`src/rtl/alu_mdu_seq.sv`:
```
// Registered ALU with iterative multiply/divide unit.
// Single-cycle ops complete on the sampling edge; mult/div run one
// shift-add or restoring-subtract step per edge and finish in FIX.
//
// state | meaning
// IDLE  | ready; start samples ALUOp/A/B
// CALC  | one mult/div step per edge, WIDTH steps total
// FIX   | sign correction, write HI/LO/C, pulse done
module alu_mdu_seq #(
  parameter int WIDTH = 32,
  parameter int SHW   = $clog2(WIDTH)
) (
  input  logic             clk,
  input  logic             rst_n,
  input  logic             start,
  input  logic [3:0]       ALUOp,
  input  logic [WIDTH-1:0] A,
  input  logic [WIDTH-1:0] B,
  output logic [WIDTH-1:0] C,
  output logic [WIDTH-1:0] HI,
  output logic [WIDTH-1:0] LO,
  output logic             busy,
  output logic             done
);

  typedef enum logic [1:0] {IDLE, CALC, FIX} state_t;

  state_t           state_q, state_d;
  logic [SHW-1:0]   cnt;
  logic [WIDTH-1:0] wk_hi, wk_lo, opd_b, a_raw;
  logic             is_div, neg_q, neg_r, dz;

  logic             is_long, op_signed, sa, sb;
  logic [WIDTH-1:0] mag_a, mag_b, alu_res;
  logic [SHW-1:0]   shamt;
  logic [WIDTH:0]   add_sum, rem_sh, diff;
  logic [2*WIDTH-1:0] prod, prod_fix;
  logic [WIDTH-1:0] fix_hi, fix_lo;

  // Operands of signed mult/div are reduced to magnitudes; signs kept aside
  assign is_long   = (ALUOp[3:2] == 2'b10);
  assign op_signed = ~ALUOp[0];
  assign sa        = op_signed & A[WIDTH-1];
  assign sb        = op_signed & B[WIDTH-1];
  assign mag_a     = sa ? -A : A;
  assign mag_b     = sb ? -B : B;
  assign shamt     = B[SHW-1:0];
  assign busy      = (state_q != IDLE);

  // Single-cycle result; reserved codes fall through to add
  always_comb begin
    alu_res = A + B;
    case (ALUOp)
      4'd1:    alu_res = A - B;
      4'd2:    alu_res = A & B;
      4'd3:    alu_res = A | B;
      4'd4:    alu_res = A >> shamt;
      4'd5:    alu_res = $unsigned($signed(A) >>> shamt);
      4'd6:    alu_res = A << shamt;
      4'd7:    alu_res = {{(WIDTH-1){1'b0}}, ($signed(A) < $signed(B))};
      default: alu_res = A + B;
    endcase
  end

  // Iteration datapath and final sign correction
  always_comb begin
    add_sum  = {1'b0, wk_hi} + (wk_lo[0] ? {1'b0, opd_b} : '0);
    rem_sh   = {wk_hi, wk_lo[WIDTH-1]};
    diff     = rem_sh - {1'b0, opd_b};
    prod     = {wk_hi, wk_lo};
    prod_fix = neg_q ? -prod : prod;
    fix_hi   = prod_fix[2*WIDTH-1:WIDTH];
    fix_lo   = prod_fix[WIDTH-1:0];
    if (is_div) begin
      if (dz) begin
        fix_hi = a_raw;
        fix_lo = '1;
      end else begin
        fix_hi = neg_r ? -wk_hi : wk_hi;
        fix_lo = neg_q ? -wk_lo : wk_lo;
      end
    end
  end

  // State register
  always_ff @(posedge clk or negedge rst_n) begin
    if (!rst_n) state_q <= IDLE;
    else        state_q <= state_d;
  end

  // Next-state logic
  always_comb begin
    state_d = state_q;
    case (state_q)
      IDLE:    if (start && is_long) state_d = CALC;
      CALC:    if (cnt == SHW'(WIDTH-1)) state_d = FIX;
      FIX:     state_d = IDLE;
      default: state_d = IDLE;
    endcase
  end

  // Operand capture, iteration steps and result registers
  always_ff @(posedge clk or negedge rst_n) begin
    if (!rst_n) begin
      C      <= '0;
      HI     <= '0;
      LO     <= '0;
      done   <= 1'b0;
      cnt    <= '0;
      wk_hi  <= '0;
      wk_lo  <= '0;
      opd_b  <= '0;
      a_raw  <= '0;
      is_div <= 1'b0;
      neg_q  <= 1'b0;
      neg_r  <= 1'b0;
      dz     <= 1'b0;
    end else begin
      done <= 1'b0;
      case (state_q)
        IDLE: begin
          if (start) begin
            if (is_long) begin
              cnt    <= '0;
              wk_hi  <= '0;
              wk_lo  <= mag_a;
              opd_b  <= mag_b;
              a_raw  <= A;
              is_div <= ALUOp[1];
              neg_q  <= sa ^ sb;
              neg_r  <= sa;
              dz     <= (B == '0);
            end else begin
              C    <= alu_res;
              done <= 1'b1;
            end
          end
        end
        CALC: begin
          cnt <= cnt + 1'b1;
          if (is_div) begin
            wk_hi <= diff[WIDTH] ? rem_sh[WIDTH-1:0] : diff[WIDTH-1:0];
            wk_lo <= {wk_lo[WIDTH-2:0], ~diff[WIDTH]};
          end else begin
            wk_hi <= add_sum[WIDTH:1];
            wk_lo <= {add_sum[0], wk_lo[WIDTH-1:1]};
          end
        end
        FIX: begin
          HI   <= fix_hi;
          LO   <= fix_lo;
          C    <= fix_lo;
          done <= 1'b1;
          cnt  <= '0;
        end
        default: ;
      endcase
    end
  end

endmodule
```
`config.mk`:
```
export PLATFORM = ihp-sg13g2
export DESIGN_NAME = alu_mdu_seq
export DESIGN_NICKNAME = d
export VERILOG_FILES = /design/src/rtl/alu_mdu_seq.sv
export SDC_FILE = /design/constraint.sdc
export NUM_CORES = 1
export LEC_CHECK = 0
export ABC_AREA = 1
export CAP_MARGIN = 5
export CORE_ASPECT_RATIO = 1.75
export CORE_MARGIN = 20
export CORE_UTILIZATION = 67
export CTS_BUF_LIST = sg13g2_buf_8
export DETAILED_ROUTE_END_ITERATION = 7
export DONT_BUFFER_PORTS = 1
export PLACE_DENSITY = 0.85
export SLEW_MARGIN = 30
export SYNTH_ARGS = -nofsm -noshare
export SYNTH_HDL_FRONTEND = slang
export SYNTH_SLANG_ARGS = --single-unit
```
`constraint.sdc`:
```
create_clock -name clk -period 3.7 [get_ports clk]
set_input_delay 0.74 -clock clk [delete_from_list [all_inputs] [get_ports clk]]
set_output_delay 0.74 -clock clk [all_outputs]
set_load 0.02 [all_outputs]
```
==> results of run 1 <==
-- worst paths after layout --
path | startpoint | endpoint | slack [ns] | depth (start not counted)
max | wk_lo[0] | HI[4] | 0.11 | 37
min | a_raw[20] | a_raw[20] | 0.30 | 2
max reg2reg | wk_lo[0] | HI[4] | 0.11 | 37
min reg2reg | a_raw[20] | a_raw[20] | 0.30 | 2
max in group asynchronous | rst_n | a_raw[5] | 2.89 | 0
min in group asynchronous | rst_n | wk_hi[29] | 0.60 | 0
-- layout by cell type (no fill, tap or decap), types with 27 or more instances in the layout --
cell,instances
nand2_1,724
a21oi_1,481
inv_1,474
nor2_1,407
o21ai_1,374
buf_1,284
nand3_1,261
dfrbpq_1,230
a22oi_1,104
xnor2_1,89
nor3_1,74
nand2b_1,68
nor2b_1,53
nand3b_1,43
buf_8,43
nor2_2,35
mux2_1,33
inv_2,28
a221oi_1,28
nand2_2,27
-- area by class of cell --
type	count	area share, %
Clock buffer	41	2.20
Clock inverter	2	0.0331
Inverter	504	6.44
Multi-Input combinational cell	2919	59.8
Sequential cell	236	26.3
Timing Repair Buffer	300	5.15
-- through the flow --
step                area, sq um  hold slack, ns  utilization [%]  worst slack, ns
finish                    43900           0.300             68.9            0.109
floorplan                 43300           0.272                -            0.384
CTS                       43400           0.302             68.2           0.0211
global route              43900           0.314             68.9          -0.0714
global placement          42400           0.282             66.6           0.0887
detailed placement        42400           0.292             66.6          -0.0183
-- timing repair --
| action | in CTS | in global routing |
|---|---|---|
| setup buffers | 0 | 54 |
| gates resized for setup | 0 | 32 |
| setup endpoints to repair | 0 | 65 |
-- cell families after synthesis --
logic type,count (synthesis),share of synthesized area (%)
mux,33,1.38
xor+xnor,104,3.49
simple gates,1755,33.0
buf+inv,824,12.7
compound gates,1027,22.7
flops,236,26.7
-- metal layers --
layer | vias to the layer above | GRT usage, %
Metal1 | 13211 | -
Metal2 | 12639 | 46.2
Metal3 | 2296 | 21.5
Metal4 | 144 | 6.60
Metal5 | - | 0
-- sequential cells by signal, indices dropped and copies added (netlist names), 2 cells and up --
name and count:
cnt 5, opd_b 32, wk_lo 32, state_q 2, a_raw 32, HI 32
C 32, wk_hi 32, LO 32
-- power breakdown --
group | internal [W] | switching, W | total, W
clock network | 0.000820 | 0.000674 | 0.00149
logic | 0.00245 | 0.00435 | 0.00680
registers | 0.00493 | 0.000819 | 0.00575
total | 0.00820 | 0.00584 | 0.0140
-- worst max-delay path, delay by kind of cell, from the launching register on --
family	cells	cell delay, ns
AND/OR/NAND/NOR	27	2.38
AO/OA/AOI/OAI	3	0.39
buffers and inverters	6	0.34
XOR/XNOR	1	0.11
flip-flops	1	0.21
==> flow_summary_export.csv, run 1 <==
group,metric,value,unit
power_and_ir_drop,p_leak,1380,nW
layout,regArea,11600,sq um
clocking,cts_root_buffer,"buf_8",
layout,antennaDiodeCount,0,
outcome,status,"complete, no violations",
route,route.metal3.wl,42900,microns
layout,drive_above_1_share,4.77,%
die,die_x,232,microns
worst_setup_path,path_max_fanout,6,
synthesis,synth_nets,4050,
clocking,cts_tree,"done",
sta,skew,0.0197,ns
clocking,clk_pin_slew,0.03,ns
route,wire_per_inst,30.3,microns
min_path,hold_class,"flop to flop",
layout,multi_input_area,26300,sq um
sta,fmax,278,MHz
die,ios,169,
worst_setup_path,cpMaxStageDelayCell,"o21ai_1",
die,dieArea,87300,sq um
sta,fin_crit_sh,97.1,%
place,placed_cells,3905,
synthesis,yosysMostFrequentCell,"nand2_1",
sta,final_max_slew_viol_count,0,
clocking,ctsHoldBuffers,0,
route,drc,0,
layout,layout.nets,4071,
die,core_region_area,63700,sq um
worst_setup_path,start_kind,"flop",
synthesis,postSynthCellCount,3979,
route,wl_metal2,53000,microns
synthesis,synth_top_area_cell,"dfrbpq_1",
synthesis,syn_area,43300,sq um
route,routed.top_layer,"Metal5",
synthesis,netlist.area_leader.share,26.7,%
synthesis,ys_warn_count,1,
sta,period_needed,3.59,ns
die,start_util,68.0,%
power_and_ir_drop,irDropWorstVdd,11.8,mV
worst_setup_path,critPathArrivalTime,3.75,ns
synthesis,synth_seq_cells,236,
run,cap_violations,0,
synthesis,synthTopCellsByCount,"734 x nand2_1, 482 x a21oi_1, 476 x inv_1, 409 x nor2_1, 374 x o21ai_1",
sta,rsz0062_at_grt,"true",
grt,antenna_found_initial,0,
synthesis,synth.avg_cell_area,10.9,sq um
route,postRouteAntennaNets,0,
place,portBuffers,0,
sta,slew-limit-headroom,79.6,%
clocking,clk_path_buf_depth,3,
sta,tns,0,ns
sta,tightest_slew,0.512,ns
place,place_congestion,0.708,
layout,synthToLayoutAreaGrowth,1.45,%
route,num_vias,28290,
clocking,cts_buffers,39,
grt,grt_overflow,0,
route,viasPerCell,7.07,
worst_setup_path,crit_required,3.86,ns
sta,final-hold-violation-count,0,
worst_setup_path,path_common_cell,"nor2_2",
route,first_pass_iters,5,
worst_setup_path,cp_slowest_stage_delay,0.25,ns
die,tap_cells,0,
route,drtIter0Drc,3309,
synthesis,yosys_most_used_dff,"dfrbpq_1",
grt,first_global_vias,23925,
grt,grt_pass1_wl,177000,microns
worst_setup_path,crit_type,"flop to flop",
route,wl_metal4,24900,microns
worst_setup_path,end_kind,"flop",
layout,fillCellCount,3564,
grt,track_usage,17.7,%
place,hpwl,99400,microns
power_and_ir_drop,power_density,320,nW/um^2
sta,drv_fanout,0,
die,rows,88,
synthesis,synth.distinct_cells,35,
power_and_ir_drop,total_power,0.0140,W
grt,grt_max_degree,237,
route,wl,121000,microns
layout,final_cells,4002,
clocking,insertion_delay,0.30,ns
sta,setup_violations,0,
synthesis,ys_top_cells_by_area,"dfrbpq_1 27%, nand2_1 12%, a21oi_1 10%",
clocking,h-tree-depth,3,
synthesis,ys_seq_area_share,26.7,%
die,dieHeight,376,microns
clocking,cts.sinks,236,
Power figures use the tool's default switching activity.
==> inputs of run 2 (changes only) <==
- CORE_UTILIZATION: 67 -> 66
- CTS_BUF_LIST: sg13g2_buf_8 -> default
- PLACE_DENSITY: 0.85 -> 0.83
==> run 2 against run 1 <==
  * The flow now finishes with violations (negative setup slack)
  * Design area rose by 2.9%
  * First-iteration DRC count rose by 6.5%
  * Clock power up 63%
  * Critical path type unchanged
  * Largest cell class unchanged
  * Largest power group unchanged
==> flow_summary_export.csv, run 2 (synthesis results as in run 1) <==
group,metric,value,unit
outcome,violations,"negative setup slack",
worst_setup_path,critPathArrivalTime,3.89,ns
sta,setup_violations,23,
worst_setup_path,path_common_cell,"nor2_2",
layout,layout_common_cells,"718 x nand2_1, 473 x inv_1, 473 x a21oi_1",
layout,layout.nets,4092,
clocking,clk_path_buf_depth,3,
grt,grt_pass1_wl,183000,microns
route,wire_per_inst,31.5,microns
layout,antennaDiodeCount,0,
layout,regArea,11600,sq um
clocking,h-tree-depth,3,
route,wl,127000,microns
layout,multi_input_area,26300,sq um
run,cap_violations,0,
sta,final-hold-violation-count,0,
route,drc,0,
grt,grt_max_degree,237,
worst_setup_path,crit_required,3.84,ns
clocking,cts.sinks,236,
die,tap_cells,0,
clocking,clk_pin_slew,0.02,ns
worst_setup_path,path_max_fanout,8,
route,wl_metal2,53700,microns
sta,rsz0062_at_grt,"true",
sta,fmax,266,MHz
sta,fin_crit_sh,101,%
power_and_ir_drop,p_leak,1420,nW
worst_setup_path,start_kind,"flop",
sta,fin_hold_ws,0.300,ns
power_and_ir_drop,irDropWorstVdd,6.91,mV
grt,first_global_vias,24926,
place,placed_cells,3911,
route,wl_metal4,28000,microns
layout,final_cell_area,45200,sq um
sta,skew,0.0237,ns
clocking,cts_buffers,39,
die,ios,169,
route,first_pass_iters,6,
die,core_region_area,64300,sq um
power_and_ir_drop,power_density,336,nW/um^2
min_path,hold_class,"flop to flop",
sta,tightest_slew,0.521,ns
worst_setup_path,crit_type,"flop to flop",
place,place_congestion,0.676,
die,start_util,67.3,%
layout,drive_above_1_share,5.32,%
grt,metal4_usage,7.45,%
sta,period_needed,3.75,ns
clocking,ctsHoldBuffers,0,
route,postRouteAntennaNets,0,
grt,grtUsagemetal3,22.0,%
route,num_vias,29485,
clocking,cts_root_buffer,"buf_16",
sta,worst_slack,-0.0546,ns
die,dieHeight,379,microns
grt,busiest_layer,"Metal2",
route,drtIter0Drc,3523,
sta,slew-limit-headroom,79.2,%
layout,final_common_cell,"nand2_1",
grt,metal2_usage,46.3,%
sta,final_max_slew_viol_count,0,
route,viasPerCell,7.33,
worst_setup_path,cpMaxStageDelayCell,"dfrbpq_2",
layout,final_cells,4022,
grt,grt_overflow,0,
grt,antenna_found_initial,0,
layout,fillCellCount,3321,
place,dpl_cell_area,42500,sq um
route,route.metal3.wl,44200,microns
outcome,status,"finished with violations",
die,rows,88,
layout,synthToLayoutAreaGrowth,4.43,%
sta,drv_fanout,0,
clocking,insertion_delay,0.28,ns
place,hpwl,103000,microns
grt,track_usage,18.1,%
die,die_x,234,microns
die,dieArea,88500,sq um
worst_setup_path,end_kind,"flop",
clocking,cts_tree,"done",
worst_setup_path,cp_slowest_stage_delay,0.21,ns
place,portBuffers,0,
-- run 2: what timing repair did --
item                                   in CTS  in global routing
setup endpoints to repair                  18                 73
pin swaps                                   1                 45
endpoints found under the hold margin       0                  0
resized for setup                           2                 61
setup buffers                               3                 66
-- run 2: where the power goes --
group          internal, W  switching (W)  total [W]
logic              0.00249        0.00454    0.00703
clock network      0.00161       0.000818    0.00243
registers          0.00494       0.000811    0.00575
-- run 2: per-stage QoR --
step,worst slack [ns],total power [W],setup TNS [ns],util [%]
6_report,-0.0546,0.0152,-0.613,70.3
5_1_grt,-0.235,0.0161,-5.88,70.3
4_1_cts,0.0375,0.0148,0,69.0
3_5_place_dp,0.00681,0.0123,0,66.0
3_3_place_gp,0.125,0.0121,0,66.0
2_1_floorplan,0.384,0.0106,0,-
-- run 2: layer usage --
metal	share of wire [%]	up-vias
Metal1	-	13255
Metal2	42	13234
Metal3	35	2834
Metal4	22	162
Metal5	0.52	-
-- run 2: cell type report --
type	count	share of cell area, %
Clock inverter	1	0.0241
Inverter	504	6.26
Sequential cell	236	25.6
Timing Repair Buffer	321	5.73
Clock buffer	41	4.11
Multi-Input combinational cell	2919	58.3
-- run 2: worst paths after layout --
path | start | endpoint | slack, ns | depth (start not counted)
worst max-delay path | wk_lo[1] | HI[3] | -0.05 | 37
worst min-delay path | a_raw[29] | a_raw[29] | 0.30 | 2
worst max register to register | wk_lo[1] | HI[3] | -0.05 | 37
worst min register to register | a_raw[29] | a_raw[29] | 0.30 | 2
max in group asynchronous | rst_n | wk_hi[6] | 2.87 | 0
min in group asynchronous | rst_n | C[21] | 0.58 | 0
-- run 2: critical path: cells and delay by family, from the launching register on --
kind | cells | cell delay (ns)
AO/OA/AOI/OAI | 4 | 0.35
buffers and inverters | 6 | 0.40
flip-flops | 1 | 0.21
AND/OR/NAND/NOR | 27 | 2.68
==> inputs of run 3 (changes only) <==
- TNS_END_PERCENT: default -> 5
==> run 3 against run 2 <==
  * The run still ends with negative setup slack unresolved
  * Sequential cell count unchanged
  * Final cell count down 0.55%
  * Non-clock buffer count down 22
  * Core utilization down 0.40 points
  * Routed wire length down 0.31%
  * Sequential share of layout area up 0.15 points
  * Count of clock-buffer cells in the layout unchanged
  * Highest routed layer unchanged
==> flow_summary_export.csv, run 3 (synthesis results as in run 1) <==
group,metric,value,unit
layout,layout.nets,4070,
sta,final-hold-violation-count,0,
worst_setup_path,path_common_cell,"nor2_2",
power_and_ir_drop,power.share.switching,40.6,%
power_and_ir_drop,power_frac_seq,37.9,%
worst_setup_path,cp_top_family,"simple AND/OR/NAND/NOR gates",
sta,final_max_slew_viol_count,0,
worst_setup_path,crit_buf_inv,6,
grt,grt_overflow,0,
route,wl_metal4,26900,microns
die,core_region_area,64300,sq um
die,dieArea,88500,sq um
sta,tns,-0.843,ns
clocking,cts_buffers,39,
layout,final_common_cell,"nand2_1",
power_and_ir_drop,clkPwrFrac,16.1,%
worst_setup_path,critPathArrivalTime,3.90,ns
sta,worst_slack,-0.0644,ns
power_and_ir_drop,pwr-share-comb,46.1,%
power_and_ir_drop,switching_power,0.00617,W
worst_setup_path,crit_required,3.84,ns
sta,rsz0062_at_grt,"true",
layout,fillCellCount,3346,
layout,final_cell_area,45000,sq um
sta,fin_crit_sh,102,%
clocking,ctsHoldBuffers,0,
outcome,violations,"negative setup slack",
place,dpl_cell_area,42500,sq um
die,dieHeight,379,microns
place,place_congestion,0.676,
route,first_pass_iters,6,
layout,synthToLayoutAreaGrowth,3.84,%
outcome,status,"finished with violations",
grt,antenna_found_initial,0,
route,wire_per_inst,31.5,microns
sta,skew,0.0219,ns
route,num_vias,29411,
route,postRouteAntennaNets,0,
route,viasPerCell,7.35,
clocking,cts.sinks,236,
route,wl_metal2,54700,microns
power_and_ir_drop,irDropWorstVdd,6.89,mV
route,drc,0,
place,pre_cts_ws,0.00681,ns
min_path,hold_class,"flop to flop",
layout,drive_above_1_share,5.10,%
route,routed.top_layer,"Metal5",
sta,fin_hold_ws,0.301,ns
place,hpwl,103000,microns
sta,setup_violations,24,
grt,track_usage,18.1,%
clocking,h-tree-depth,3,
route,drtIter0Drc,3523,
sta,period_needed,3.76,ns
sta,slew-limit-headroom,79.5,%
sta,drv_fanout,0,
clocking,clk_path_buf_depth,3,
place,portBuffers,0,
grt,grt_max_degree,237,
worst_setup_path,cp_slowest_stage_delay,0.21,ns
worst_setup_path,start_kind,"flop",
die,rows,88,
worst_setup_path,end_kind,"flop",
layout,layout_common_cells,"720 x nand2_1, 477 x a21oi_1, 474 x inv_1",
worst_setup_path,crit_type,"flop to flop",
route,wl,126000,microns
grt,first_global_vias,24926,
die,tap_cells,0,
power_and_ir_drop,internal-power,0.00902,W
die,ios,169,
clocking,cts_root_buffer,"buf_16",
die,die_x,234,microns
clocking,clk_pin_slew,0.02,ns
power_and_ir_drop,p_leak,1430,nW
die,start_util,67.3,%
run,cap_violations,0,
layout,antennaDiodeCount,0,
sta,tightest_slew,0.513,ns
clocking,insertion_delay,0.28,ns
worst_setup_path,path_max_fanout,8,
sta,fmax,266,MHz
power_and_ir_drop,power_density,338,nW/um^2
worst_setup_path,cpMaxStageDelayCell,"dfrbpq_2",
route,route.metal3.wl,44200,microns
grt,grt_pass1_wl,183000,microns
clocking,cts_tree,"done",
[run 3: worst reg2reg max path: cells and delay by family (launching register included)]
kind	cells	stage delay, ns
compound gates	4	0.35
flops	1	0.21
buf+inv	6	0.42
simple gates	27	2.67
[run 3: through the flow]
step                      instances  utilization [%]  total power (W)
after floorplan                3979                -           0.0106
after global placement         3911             66.0           0.0121
after detailed placement       3911             66.0           0.0123
after CTS                      3956             69.0           0.0148
after global routing           4000             69.9           0.0160
final                          4000             69.9           0.0152
[run 3: power groups by stage]
stage	clock network (W)	registers, W	logic [W]
after floorplan	0	0.00533	0.00523
after global placement	0	0.00573	0.00634
after detailed placement	0	0.00576	0.00657
after CTS	0.00243	0.00574	0.00666
after global routing	0.00253	0.00584	0.00765
final	0.00244	0.00575	0.00700
[run 3: final cells by class]
class | instances | area (sq um) | area share (%)
repair buffers | 299 | 2370 | 5.27
flip-flops and latches | 236 | 11600 | 25.7
clock buffers | 41 | 1860 | 4.14
clock inverters | 1 | 10.9 | 0.0242
inverters | 504 | 2830 | 6.29
multi-input cells | 2919 | 26300 | 58.5
[run 3: final timing paths]
kind                            startpoint        end  depth (start not counted)  slack (ns)
worst max-delay path              wk_lo[1]      HI[3]                         37       -0.06
worst min-delay path             a_raw[29]  a_raw[29]                          2        0.30
worst max register to register    wk_lo[1]      HI[3]                         37       -0.06
worst min register to register   a_raw[29]  a_raw[29]                          2        0.30
max in group asynchronous            rst_n   wk_hi[6]                          0        2.86
min in group asynchronous            rst_n      C[21]                          0        0.58
[run 3: timing repair]
item / CTS / global route
setup buffers: 3 / 44
gates resized for setup: 2 / 48
pin swaps: 1 / 32
endpoints found under the setup margin: 18 / 73
[run 3: metal layers]
layer   track usage (%)  up-vias
Metal1                -    13213
Metal2             46.3    13239
Metal3             22.0     2835
Metal4             7.45      124
Metal5           0.0274        -
